File: config.mk
export PLATFORM = ihp-sg13g2
export DESIGN_NAME = somador_subtrator_serial_flat
export DESIGN_NICKNAME = d
export VERILOG_FILES = /design/src/rtl/somador_subtrator_serial_pkg.sv /design/src/rtl/somador_subtrator_serial_if.sv /design/src/rtl/somador_subtrator_serial_fatia.sv /design/src/rtl/somador_subtrator_serial.sv /design/src/flat_wrapper.sv
export SDC_FILE = /design/constraint.sdc
export NUM_CORES = 1
export LEC_CHECK = 0
export BUFFER_PORTS_ARGS = -buffer_cell sg13g2_buf_4
export CELL_PAD_IN_SITES_DETAIL_PLACEMENT = 1
export CELL_PAD_IN_SITES_GLOBAL_PLACEMENT = 1
export CORE_AREA = 35 35 122 125
export CTS_CLUSTER_SIZE = 6
export DETAILED_ROUTE_END_ITERATION = 10
export DIE_AREA = 0 0 157 160
export GPL_ROUTABILITY_DRIVEN = 0
export PLACE_DENSITY = 0.72
export SLEW_MARGIN = 20
export SYNTH_ARGS = -nofsm -noshare
export SYNTH_HDL_FRONTEND = slang
export SYNTH_HIERARCHICAL = 1
export SYNTH_SLANG_ARGS = --single-unit
File: constraint.sdc
create_clock -name clk -period 1.3 [get_ports clk]
set_clock_uncertainty 0.15 [all_clocks]
set_input_delay 0.065 -clock clk [delete_from_list [all_inputs] [get_ports clk]]
set_output_delay 0.065 -clock clk [all_outputs]
set_load 0.005 [all_outputs]
File: src/rtl/somador_subtrator_serial_pkg.sv
// Shared types for the digit-serial adder/subtractor: FSM state encoding and op codes.
package somador_pkg;

    typedef enum logic [1:0] {
        ST_IDLE = 2'd0,
        ST_RUN  = 2'd1,
        ST_DONE = 2'd2
    } state_e;

    typedef enum logic {
        OP_ADD = 1'b0,
        OP_SUB = 1'b1
    } op_e;

    // Counter width for NCHUNK slices; a single-slice build still needs one bit.
    function automatic int cnt_width(input int nchunk);
        return (nchunk > 1) ? $clog2(nchunk) : 1;
    endfunction

endpackage

File: src/rtl/somador_subtrator_serial_if.sv
// Operand/result bundle of the serial adder/subtractor. The ovf wire exists only
// when ADDSUB_OVF_EN is defined.
interface somador_subtrator_serial_if #(
    parameter int WIDTH = 8
);
    logic             start;
    logic             sinal;
    logic             cin;
    logic [WIDTH-1:0] a;
    logic [WIDTH-1:0] b;
    logic             busy;
    logic             done;
    logic [WIDTH-1:0] s;
    logic             cout;
`ifdef ADDSUB_OVF_EN
    logic             ovf;

    modport master (
        output start, sinal, cin, a, b,
        input  busy, done, s, cout, ovf
    );
    modport slave (
        input  start, sinal, cin, a, b,
        output busy, done, s, cout, ovf
    );
`else
    modport master (
        output start, sinal, cin, a, b,
        input  busy, done, s, cout
    );
    modport slave (
        input  start, sinal, cin, a, b,
        output busy, done, s, cout
    );
`endif
endinterface

File: src/rtl/somador_subtrator_serial_fatia.sv
// Combinational CHUNK-bit add/sub slice; cin_i is the already-adjusted carry (borrow inverted).
// c_msb_in_o (carry into the slice MSB) is present only with ADDSUB_OVF_EN.
module somador_subtrator_fatia
    import somador_pkg::*;
#(
    parameter int CHUNK = 2
) (
    input  logic             sinal_i,
    input  logic [CHUNK-1:0] a_i,
    input  logic [CHUNK-1:0] b_i,
    input  logic             cin_i,
    output logic [CHUNK-1:0] s_o,
    output logic             cout_o
`ifdef ADDSUB_OVF_EN
    ,
    output logic             c_msb_in_o
`endif
);

    logic [CHUNK-1:0] b_eff;
    logic [CHUNK:0]   sum;

    always_comb begin
        b_eff  = b_i ^ {CHUNK{sinal_i == OP_SUB}};
        sum    = {1'b0, a_i} + {1'b0, b_eff} + {{CHUNK{1'b0}}, cin_i};
        s_o    = sum[CHUNK-1:0];
        cout_o = sum[CHUNK];
    end

`ifdef ADDSUB_OVF_EN
    // Sum bit = a ^ b ^ carry-in, so the carry into the MSB can be recovered from it.
    assign c_msb_in_o = a_i[CHUNK-1] ^ b_eff[CHUNK-1] ^ sum[CHUNK-1];
`endif

endmodule

File: src/rtl/somador_subtrator_serial.sv
// Digit-serial two's-complement adder/subtractor, CHUNK bits per clock, LSB slice first.
// Define ADDSUB_OVF_EN to add the signed-overflow flag.
//
// state   | meaning
// IDLE    | waiting for start; results held
// RUN     | one slice per cycle, counter selects result position
// DONE    | done pulse; a new start is accepted here without passing IDLE
module somador_subtrator_serial
    import somador_pkg::*;
#(
    parameter int WIDTH = 8,
    parameter int CHUNK = 2
) (
    input  logic                       clk,
    input  logic                       rst,
    somador_subtrator_serial_if.slave  bus
);

    localparam int              NCHUNK = WIDTH / CHUNK;
    localparam int              CNT_W  = cnt_width(NCHUNK);
    localparam logic [CNT_W-1:0] LAST  = CNT_W'(NCHUNK - 1);

    state_e           state_q, state_d;
    logic [CNT_W-1:0] cnt_q, cnt_d;
    logic [WIDTH-1:0] a_q, a_d;
    logic [WIDTH-1:0] b_q, b_d;
    logic [WIDTH-1:0] s_q, s_d;
    logic             sinal_q, sinal_d;
    logic             carry_q, carry_d;
    logic             cout_q, cout_d;

    logic [CHUNK-1:0] sl_s;
    logic             sl_cout;
`ifdef ADDSUB_OVF_EN
    logic             ovf_q, ovf_d;
    logic             sl_c_msb_in;
`endif

    somador_subtrator_fatia #(
        .CHUNK (CHUNK)
    ) u_fatia (
        .sinal_i    (sinal_q),
        .a_i        (a_q[CHUNK-1:0]),
        .b_i        (b_q[CHUNK-1:0]),
        .cin_i      (carry_q),
        .s_o        (sl_s),
        .cout_o     (sl_cout)
`ifdef ADDSUB_OVF_EN
        ,
        .c_msb_in_o (sl_c_msb_in)
`endif
    );

    always_comb begin
        state_d = state_q;
        cnt_d   = cnt_q;
        a_d     = a_q;
        b_d     = b_q;
        s_d     = s_q;
        sinal_d = sinal_q;
        carry_d = carry_q;
        cout_d  = cout_q;
`ifdef ADDSUB_OVF_EN
        ovf_d   = ovf_q;
`endif

        case (state_q)
            ST_IDLE, ST_DONE: begin
                if (bus.start) begin
                    a_d     = bus.a;
                    b_d     = bus.b;
                    sinal_d = bus.sinal;
                    // Subtraction is a + ~b + 1, so the borrow-in is inverted into a carry.
                    carry_d = bus.cin ^ (bus.sinal == OP_SUB);
                    cnt_d   = '0;
                    state_d = ST_RUN;
                end else begin
                    state_d = ST_IDLE;
                end
            end

            ST_RUN: begin
                for (int k = 0; k < NCHUNK; k++) begin
                    if (cnt_q == CNT_W'(k)) begin
                        s_d[k*CHUNK +: CHUNK] = sl_s;
                    end
                end
                a_d     = a_q >> CHUNK;
                b_d     = b_q >> CHUNK;
                carry_d = sl_cout;
                cnt_d   = cnt_q + 1'b1;
                if (cnt_q == LAST) begin
                    cout_d  = sl_cout;
`ifdef ADDSUB_OVF_EN
                    ovf_d   = sl_c_msb_in ^ sl_cout;
`endif
                    cnt_d   = '0;
                    state_d = ST_DONE;
                end
            end

            default: state_d = ST_IDLE;
        endcase
    end

    always_ff @(posedge clk or posedge rst) begin
        if (rst) begin
            state_q <= ST_IDLE;
            cnt_q   <= '0;
            a_q     <= '0;
            b_q     <= '0;
            s_q     <= '0;
            sinal_q <= 1'b0;
            carry_q <= 1'b0;
            cout_q  <= 1'b0;
`ifdef ADDSUB_OVF_EN
            ovf_q   <= 1'b0;
`endif
        end else begin
            state_q <= state_d;
            cnt_q   <= cnt_d;
            a_q     <= a_d;
            b_q     <= b_d;
            s_q     <= s_d;
            sinal_q <= sinal_d;
            carry_q <= carry_d;
            cout_q  <= cout_d;
`ifdef ADDSUB_OVF_EN
            ovf_q   <= ovf_d;
`endif
        end
    end

    assign bus.busy = (state_q == ST_RUN);
    assign bus.done = (state_q == ST_DONE);
    assign bus.s    = s_q;
    assign bus.cout = cout_q;
`ifdef ADDSUB_OVF_EN
    assign bus.ovf  = ovf_q;
`endif

endmodule

File: src/flat_wrapper.sv
// flat-port wrapper written by rule: the top's interface ports become plain ports
module somador_subtrator_serial_flat import somador_pkg::*;
#(
    parameter int WIDTH = 8,
    parameter int CHUNK = 2
)
  (clk, rst, bus_start, bus_sinal, bus_cin, bus_a, bus_b, bus_busy, bus_done, bus_s, bus_cout);
  somador_subtrator_serial_if #(.WIDTH(WIDTH)) bus_i ();
  input  logic clk;
  input  logic rst;
  input wire logic [$bits(bus_i.start)-1:0] bus_start;
  input wire logic [$bits(bus_i.sinal)-1:0] bus_sinal;
  input wire logic [$bits(bus_i.cin)-1:0] bus_cin;
  input wire logic [$bits(bus_i.a)-1:0] bus_a;
  input wire logic [$bits(bus_i.b)-1:0] bus_b;
  output wire logic [$bits(bus_i.busy)-1:0] bus_busy;
  output wire logic [$bits(bus_i.done)-1:0] bus_done;
  output wire logic [$bits(bus_i.s)-1:0] bus_s;
  output wire logic [$bits(bus_i.cout)-1:0] bus_cout;
  assign bus_i.start = bus_start;
  assign bus_i.sinal = bus_sinal;
  assign bus_i.cin = bus_cin;
  assign bus_i.a = bus_a;
  assign bus_i.b = bus_b;
  assign bus_busy = bus_i.busy;
  assign bus_done = bus_i.done;
  assign bus_s = bus_i.s;
  assign bus_cout = bus_i.cout;
  somador_subtrator_serial #(.WIDTH(WIDTH), .CHUNK(CHUNK)) u_core (.clk(clk), .rst(rst), .bus(bus_i));
endmodule
==> reports/qor.yml, run 1 <==
synth:
  synth_seq_cells: 31
  yosysSeqAreaShare: 0.592
  yosys_warnings: 5
  synth_compound_gate_area_share: 0.158
  syn_area_per_cell_um2: 19.0
  synth_nets: 156
  yosys-top-cells-area: "dfrbpq_1 59%, o21ai_1 8.1%, mux2_1 7.1%"
  synth_flop_cell: "dfrbpq_1"
  yosysTopAreaCell: "dfrbpq_1"
  yosys.area.top_type_share: 0.592
  synth_area_um2: 2560
  postSynthCellCount: 135
  synth_comb_area_leader: "compound AO/OA/AOI/OAI gates"
  yosys.area_share.simple: 0.0793
  synth-xor-area-share: 0.0396
  synthDistinctLibCells: 22
  synthMuxAreaShare: 0.0708
worst_setup_path:
  path_buf_inv: 0
  startpoint_type: "flop"
  required_ns: 1.24
  critPathArrivalTime_ns: 1.09
  crit_chain: "nand2b_1 > nand3_1 > o21ai_1 > a221oi_1 > a22oi_1 > o21ai_1"
  critical_path_class: "flop to flop"
  path_delay_family: "compound AO/OA/AOI/OAI gates"
  worstPathMaxFanout: 6
  max_stage_delay_ns: 0.25
  endpoint_kind: "flop"
  crit_top_cell: "o21ai_1"
  cpMaxStageDelayCell: "dfrbpq_1"
grt:
  grt_usage: 0.0329
  antenna_found_initial: 0
  grt_pass1_wl_um: 8930
  grt_max_degree: 9
  grt_pass1_vias: 1325
  grt.overflow.total: 0
timing:
  setup_violations: 0
  drv_slew: 0
  timing.fmax_ghz: 0.868
  rsz0062_at_grt: "no"
  tightest_slew_ns: 0.224
  period_needed_ns: 1.15
  min_period_over_period: 0.886
  hold_viol: 0
  drv_fanout: 0
  slew_headroom: 0.911
  tns_ns: 0
  setup_ws_ns: 0.148
cts:
  clock-root-buffer: "buf_4"
  clk_path_buf_depth: 2
  clk_latency_ns: 0.22
  cts_tree: "done"
  cts_made_buffers: 9
  clkSinkCount: 31
  htree_levels: 3
  clk_pin_slew_ns: 0.04
min_path:
  hold_path.class: "flop to flop"
floorplanning:
  tap_cells: 0
  ios: 32
  die_h_um: 160
  core_area_um2: 7550
  die_w_um: 157
  die-area_um2: 25100
  rows: 23
  start_util: 0.339
final_layout:
  nNetsFinal: 227
  diodes: 0
  drive_gt1_frac: 0.229
  area.growth.synth_to_final_pct: 38.6
  stdcell_count: 205
power_and_ir_drop:
  p_sw_frac: 0.272
  internal_power_w: 0.00284
  ir_worst_vdd_uv: 10600
  cellPowerDensity_nw_per_um2: 1100
  p_total_w: 0.00389
  pwr-share-comb: 0.327
  clkPwrFrac: 0.122
  switching_power_w: 0.00106
  p_leak_nw: 258
  pwr-share-seq: 0.551
detailed_routing:
  wl_metal3_um: 2710
  via_per_inst: 5.69
  drt-metal2-wl_um: 3160
  postRouteAntennaNets: 0
  dr.pass1.iters: 3
  drtIter0Drc: 40
  wl_metal4_um: 18
  wl_per_cell_um: 28.7
  vias: 1167
  routed_wl_um: 5880
  drc: 0
place:
  place_inst: 175
  hpwl_um: 4500
  post-place-ws_ns: 0.150
  portBuffers: 31
run:
  drv_cap: 0
outcome:
  status: "completed"
## stage by stage
| step | hold WS (ns) | util | area [um^2] |
|---|---|---|---|
| final | 0.156 | 0.471 | 3550 |
| after global routing | 0.176 | 0.471 | 3550 |
| after CTS | 0.160 | 0.471 | 3550 |
| after detailed placement | 0.0836 | 0.409 | 3090 |
| after global placement | 0.0762 | 0.409 | 3090 |
| after floorplan | 0.0106 | - | 2560 |
## registers in the layout, indices dropped and copies added (netlist names)
signal / flops
u_core/a_q: 8
u_core/b_q: 8
u_core/bus.s: 8
u_core/cnt_q: 2
u_core/state_q: 2
u_core/bus.cout: 1
u_core/carry_q: 1
u_core/sinal_q: 1
## synth_stat cells, drive strengths merged (3+ instances only)
cell	instances
inv	19
a21oi	3
xnor2	5
nand3	3
o21ai	23
nand2b	4
mux2	10
a22oi	13
nand2	6
buf	5
dfrbpq	31
## cell families (layout without fill, tap and decap cells)
| kind of cell | Yosys count | in the layout |
|---|---|---|
| mux | 10 | 10 |
| simple gates | 22 | 22 |
| compound gates | 41 | 41 |
| xor+xnor | 7 | 7 |
| flops | 31 | 31 |
| buf+inv | 24 | 94 |
## path summary, 6_finish.rpt
path,from,endpoint,slack [ns],depth (start not counted)
min,u_core/a_q[5],u_core/a_q[5],0.16,2
min reg2reg,u_core/a_q[5],u_core/a_q[5],0.16,2
max,u_core/a_q[1],u_core/carry_q,0.15,6
max in group asynchronous,rst,u_core/state_q[0],0.28,5
max reg2reg,u_core/a_q[1],u_core/carry_q,0.15,6
min in group asynchronous,rst,u_core/bus.s[6],0.28,3
## cell usage in the layout (no fill, tap or decap), drive strengths merged
cell and n:
buf 54, dfrbpq 31, o21ai 23, dlygate4sd3 20
inv 20, a22oi 13, mux2 10, nand2 6
xnor2 5, nand2b 4, nand3 3, a21oi 3
and2 2, nor2b 2, xor2 2, nand3b 2
nor3 2, nor2 1, a21o 1, a221oi 1
## power by group through the flow
stage | Clock [W] | Combinational, W | Sequential, W
after detailed placement | 0 | 0.00125 | 0.00216
after floorplan | 0 | 0.000798 | 0.00209
after CTS | 0.000492 | 0.00130 | 0.00215
after global routing | 0.000531 | 0.00142 | 0.00218
final | 0.000476 | 0.00127 | 0.00214
after global placement | 0 | 0.00121 | 0.00213
## timing repair
action	CTS	global route
hold endpoints to repair	20	0
endpoints found under the setup margin	0	0
hold buffers	20	0
gates resized for setup	0	0
setup buffers	0	0
## layout make-up
cell class	count	area, um^2
clock buffer	9	131
clock inverter	1	5.44
fill	504	4000
inverter	19	109
multi-input combinational	80	891
sequential	31	1520
timing repair buffer	65	900
## layer usage
layer | share of wire | vias to the layer above | track usage
Metal5 | 0 | - | 0
Metal4 | 0.0031 | 0 | 0
Metal3 | 0.46 | 6 | 0.0538
Metal2 | 0.54 | 530 | 0.0800
Metal1 | - | 631 | -
## worst reg2reg max path, stage delays in order, from the launching register on
cell	delay [ns]
dfrbpq_1	0.25
nand2b_1	0.08
nand3_1	0.06
o21ai_1	0.06
a221oi_1	0.24
a22oi_1	0.13
o21ai_1	0.05
No activity file was read; power rests on OpenSTA's default activity.
==> run 2, diff against run 1 <==
- clock period: 1.3 -> 1.4 ns (I/O delays scaled with it)
==> reports/qor.yml, run 2 (synthesis results as in run 1) <==
final_layout:
  fin_util: 0.463  # -0.00769
  layout_common_cells: "40 x buf_4, 31 x dfrbpq_1, 23 x o21ai_1"
  area.growth.synth_to_final_pct: 36.4
  diodes: 0  # unchanged
  nFillCells: 498  # -1.2%
  final_common_cell: "buf_4"
  nNetsFinal: 223  # -1.8%
  drive_gt1_frac: 0.219  # -0.0104
power_and_ir_drop:
  ir_worst_vdd_uv: 5150  # -51%
  p_leak_nw: 262  # +1.4%
  cellPowerDensity_nw_per_um2: 1020  # -6.6%
  internal_power_w: 0.00261  # -7.8%
  p_sw_frac: 0.269  # -0.00239
  clkPwrFrac: 0.121  # about the same
  pwr-share-comb: 0.324  # -0.003
  switching_power_w: 0.000964  # -8.9%
  pwr-share-seq: 0.555  # +0.004
cts:
  cts_setup_buffers: 0  # unchanged
  clk_path_buf_depth: 2  # unchanged
  cts_tree: "done"
  htree_levels: 3  # unchanged
  clkSinkCount: 31  # unchanged
  clock-root-buffer: "buf_4"
  cts_made_buffers: 9  # unchanged
  clk_pin_slew_ns: 0.04  # about the same
  ctsResizeCount: 0  # unchanged
  clk_latency_ns: 0.22  # about the same
grt:
  grt_usage: 0.0321  # -0.000782
  grt_pass1_wl_um: 8850  # -0.90%
  grt_max_degree: 9  # unchanged
  grt_pass1_vias: 1323  # -0.15%
  grt.overflow.total: 0  # unchanged
  antenna_found_initial: 0  # unchanged
worst_setup_path:
  critPathArrivalTime_ns: 1.20  # +0.11 ns
  cp.depth: 6  # unchanged
  cpMaxStageDelayCell: "dlygate4sd3_1"
  path_delay_family: "buffers and inverters"
  required_ns: 1.33  # +0.09 ns
  path_buf_inv: 3  # +3
  max_stage_delay_ns: 0.35  # +0.10 ns
  crit_chain: "dlygate4sd3_1 > buf_4 > nor2b_1 > buf_1 > a22oi_1 > o21ai_1"
  cp-startpoint: "bus_start"
  endpoint_kind: "flop"
  rr_startpoint: "u_core/state_q[0]"
  worstPathMaxFanout: 8  # +2
  critical_path_class: "input port to flop"
  startpoint_type: "input port"
  r2r_cells: 4  # -2
timing:
  tns_ns: 0  # unchanged
  hold_viol: 0  # unchanged
  setup_violations: 0  # unchanged
  drv_slew: 0  # unchanged
  slew_headroom: 0.858  # -0.0525
  period_needed_ns: 1.27
  timing.fmax_ghz: 0.785
  rsz0062_at_grt: "no"
  drv_fanout: 0  # unchanged
  min_period_over_period: 0.910
  tightest_slew_ns: 0.356  # +0.132 ns
detailed_routing:
  via_per_inst: 5.97  # +4.8%
  postRouteAntennaNets: 0  # unchanged
  wl_per_cell_um: 28.0  # -2.4%
  dr.pass1.iters: 4  # +1
  drtIter0Drc: 58  # +45%
  vias: 1199  # +2.7%
  drc: 0  # unchanged
  routed_wl_um: 5630  # -4.3%
floorplanning:
  start_util: 0.339  # unchanged
  die-area_um2: 25100  # unchanged
  ios: 32  # unchanged
  die_h_um: 160  # unchanged
  die_w_um: 157  # unchanged
  tap_cells: 0  # unchanged
  core_area_um2: 7550  # unchanged
  rows: 23  # unchanged
run:
  drv_cap: 0  # unchanged
place:
  hpwl_um: 4460  # -0.79%
  portBuffers: 31  # unchanged
outcome:
  status: "completed"
min_path:
  hold_path.class: "input port to async pin"
run 2: changes by cell type in the layout (fill, tap and decap cells not counted), sizes merged:
| cell | before | now |
|---|---|---|
| dlygate4sd3 | 20 | 19 |
| buf | 54 | 51 |
run 2: final timing paths:
check | to | slack (ns)
setup reg to reg | u_core/a_q[2] | 0.21
setup / recovery | u_core/a_q[2] | 0.13
min in group clk | u_core/b_q[2] | 0.15
hold / removal | u_core/cnt_q[1] | 0.06
max in group asynchronous | u_core/a_q[7] | 0.73
hold reg to reg | u_core/b_q[2] | 0.15
run 2: layer usage:
metal	track usage	vias to the layer above	routed length, um
Metal5	0	-	2
Metal4	0	2	76
Metal3	0.0590	24	2810
Metal2	0.0701	549	2750
Metal1	-	624	-
run 2: repair_timing:
| action | in CTS | in global routing |
|---|---|---|
| hold buffers | 19 | 0 |
| endpoints found under the hold margin | 19 | 0 |
| endpoints found under the setup margin | 0 | 0 |
run 2: final cells by class:
class	count	area, um^2	area share
timing repair buffer	61	842	0.241
sequential	31	1520	0.434
inverter	19	109	0.0311
clock inverter	1	5.44	0.00156
multi-input combinational	80	891	0.255
clock buffer	9	131	0.0374
run 2: power by group through the flow:
stage	Clock, W	Combinational [W]	Sequential, W
2_1_floorplan	0	0.000741	0.00194
3_3_place_gp	0	0.00109	0.00198
3_5_place_dp	0	0.00115	0.00200
4_1_cts	0.000448	0.00119	0.00199
5_1_grt	0.000484	0.00129	0.00203
6_report	0.000434	0.00116	0.00199
run 2: per-stage QoR:
stage / total power, W / cells / hold slack, ns / setup slack [ns] / cell area [um^2]
final: 0.00358 / 201 / 0.0636 / 0.126 / 3500
after global routing: 0.00380 / 201 / 0.0773 / 0.0664 / 3500
after CTS: 0.00362 / 201 / 0.0708 / 0.127 / 3500
after detailed placement: 0.00315 / 172 / 0.0958 / 0.240 / 3050
after global placement: 0.00307 / 172 / 0.0820 / 0.335 / 3050
after floorplan: 0.00268 / 135 / 0.0156 / 0.427 / 2560
==> run 3, diff against run 2 <==
- ABC_CLOCK_PERIOD_IN_PS: default -> 1400
- CELL_PAD_IN_SITES_GLOBAL_PLACEMENT: 1 -> 2
- CORE_AREA: 35 35 122 125 -> 35 35 129 132
- DIE_AREA: 0 0 157 160 -> 0 0 164 167
- PLACE_DENSITY: 0.72 -> 0.73
==> reports/qor.yml, run 3 (synthesis results as in run 1) <==
detailed_routing:
  wl_metal3_um: 2570  # -8.2%
  wl_metal4_um: 3  # -96%
  drt-metal2-wl_um: 3180  # +16%
  vias: 1168  # -2.6%
  drc: 0  # unchanged
  wl_per_cell_um: 28.6  # +2.2%
  postRouteAntennaNets: 0  # unchanged
  routed_wl_um: 5760  # +2.2%
  drtIter0Drc: 60  # +3.4%
  via_per_inst: 5.81  # -2.6%
  dr.pass1.iters: 4  # unchanged
final_layout:
  nNetsFinal: 223  # unchanged
  diodes: 0  # unchanged
  final_common_cell: "buf_4"
  layout_common_cells: "40 x buf_4, 31 x dfrbpq_1, 23 x o21ai_1"
  drive_gt1_frac: 0.229  # +0.00995
  fin_area_um2: 3520  # +0.78%
  fin_util: 0.415  # -0.0479
  area.growth.synth_to_final_pct: 37.4
  stdcell_count: 201  # unchanged
place:
  placed_cell_area_um2: 3060  # +0.36%
  portBuffers: 31  # unchanged
  hpwl_um: 4400  # -1.4%
  place_inst: 171  # -0.58%
timing:
  min_period_over_period: 0.852  # -0.0586
  period_needed_ns: 1.19  # -0.0820 ns
  tns_ns: 0  # unchanged
  slew_headroom: 0.872  # +0.0137
  hold_viol: 0  # unchanged
  setup_violations: 0  # unchanged
  rsz0062_at_grt: "no"
  tightest_slew_ns: 0.321  # -0.0344 ns
  drv_slew: 0  # unchanged
  timing.fmax_ghz: 0.839  # +6.9%
  drv_fanout: 0  # unchanged
worst_setup_path:
  cpMaxStageDelayCell: "dlygate4sd3_1"
  required_ns: 1.33  # about the same
  startpoint_type: "input port"
  crit_chain: "dlygate4sd3_1 > buf_4 > nor2b_1 > buf_2 > a22oi_1 > o21ai_1"
  critical_path_class: "input port to flop"
  endpoint_kind: "flop"
  critPathArrivalTime_ns: 1.12  # -0.08 ns
  max_stage_delay_ns: 0.35  # about the same
  worstPathMaxFanout: 6  # -2
power_and_ir_drop:
  pwr-share-comb: 0.325  # about the same
  p_sw_frac: 0.272  # +0.00285
  switching_power_w: 0.000982  # +1.9%
  internal_power_w: 0.00263  # +0.44%
  clkPwrFrac: 0.124  # +0.003
  ir_worst_vdd_uv: 7780  # +51%
  pwr-share-seq: 0.551  # -0.004
  p_leak_nw: 320  # +22%
  cellPowerDensity_nw_per_um2: 1020  # about the same
grt:
  grt_max_degree: 9  # unchanged
  antenna_found_initial: 0  # unchanged
  grt_pass1_vias: 1323  # unchanged
  grt_pass1_wl_um: 9020  # +2.0%
  grt_usage: 0.0300  # -0.00209
  grt.overflow.total: 0  # unchanged
floorplanning:
  die_h_um: 167  # +4.4%
  core_area_um2: 8490  # +12%
  ios: 32  # unchanged
  die-area_um2: 27400  # +9.0%
  rows: 24  # +4.3%
  tap_cells: 0  # unchanged
  die_w_um: 164  # +4.5%
  start_util: 0.302  # -0.0375
min_path:
  hold_path.class: "flop to flop"
cts:
  cts_setup_buffers: 0  # unchanged
  clk_pin_slew_ns: 0.03  # about the same
  cts_tree: "done"
  htree_levels: 3  # unchanged
  ctsResizeCount: 0  # unchanged
  clk_latency_ns: 0.22  # about the same
  clock-root-buffer: "buf_4"
  cts_made_buffers: 9  # unchanged
  clkSinkCount: 31  # unchanged
  clk_path_buf_depth: 2  # unchanged
run:
  drv_cap: 0  # unchanged
outcome:
  status: "completed"
-- run 3: area by class of cell --
cell class	instances	area [um^2]
timing repair buffer	61	869
inverter	19	109
clock inverter	1	5.44
sequential	31	1520
multi-input combinational	80	891
clock buffer	9	131
fill	575	4970
-- run 3: worst max-delay path: cells and delay by family --
| kind | cells | cell delay, ns |
|---|---|---|
| buffers and inverters | 3 | 0.64 |
| AO/OA/AOI/OAI | 2 | 0.12 |
| AND/OR/NAND/NOR | 1 | 0.29 |
-- run 3: path summary, 6_finish.rpt --
check	slack, ns	depth (start not counted)	end	startpoint
max in group asynchronous	0.35	5	u_core/bus.s[4]	rst
max	0.21	6	u_core/a_q[4]	bus_start
max reg2reg	0.27	5	u_core/carry_q	u_core/a_q[1]
min reg2reg	0.16	2	u_core/a_q[7]	u_core/a_q[7]
min	0.16	2	u_core/a_q[7]	u_core/a_q[7]
min in group asynchronous	0.38	3	u_core/a_q[6]	rst
-- run 3: metal layers --
metal	track usage	share of wire
Metal4	0	0.00052
Metal3	0.0479	0.45
Metal5	0	0
Metal2	0.0745	0.55
-- run 3: through the flow --
| step | setup slack, ns | power, W | hold slack [ns] |
|---|---|---|---|
| 6_report | 0.208 | 0.00361 | 0.156 |
| 5_1_grt | 0.144 | 0.00384 | 0.180 |
| 4_1_cts | 0.204 | 0.00366 | 0.158 |
| 3_5_place_dp | 0.272 | 0.00316 | 0.0847 |
| 3_3_place_gp | 0.285 | 0.00310 | 0.0846 |
| 2_1_floorplan | 0.427 | 0.00268 | 0.0156 |
-- run 3: repair_timing --
item | 4_1_cts | 5_1_grt
endpoints found under the hold margin | 22 | 0
hold buffers | 20 | 0
setup endpoints to repair | 0 | 0
-- run 3: power by group through the flow --
stage,Clock [W],Sequential (W),Combinational [W]
detailed placement,0,0.00201,0.00115
floorplan,0,0.00194,0.000741
CTS,0.000462,0.00200,0.00120
finish,0.000447,0.00199,0.00117
global route,0.000494,0.00203,0.00132
global placement,0,0.00198,0.00112
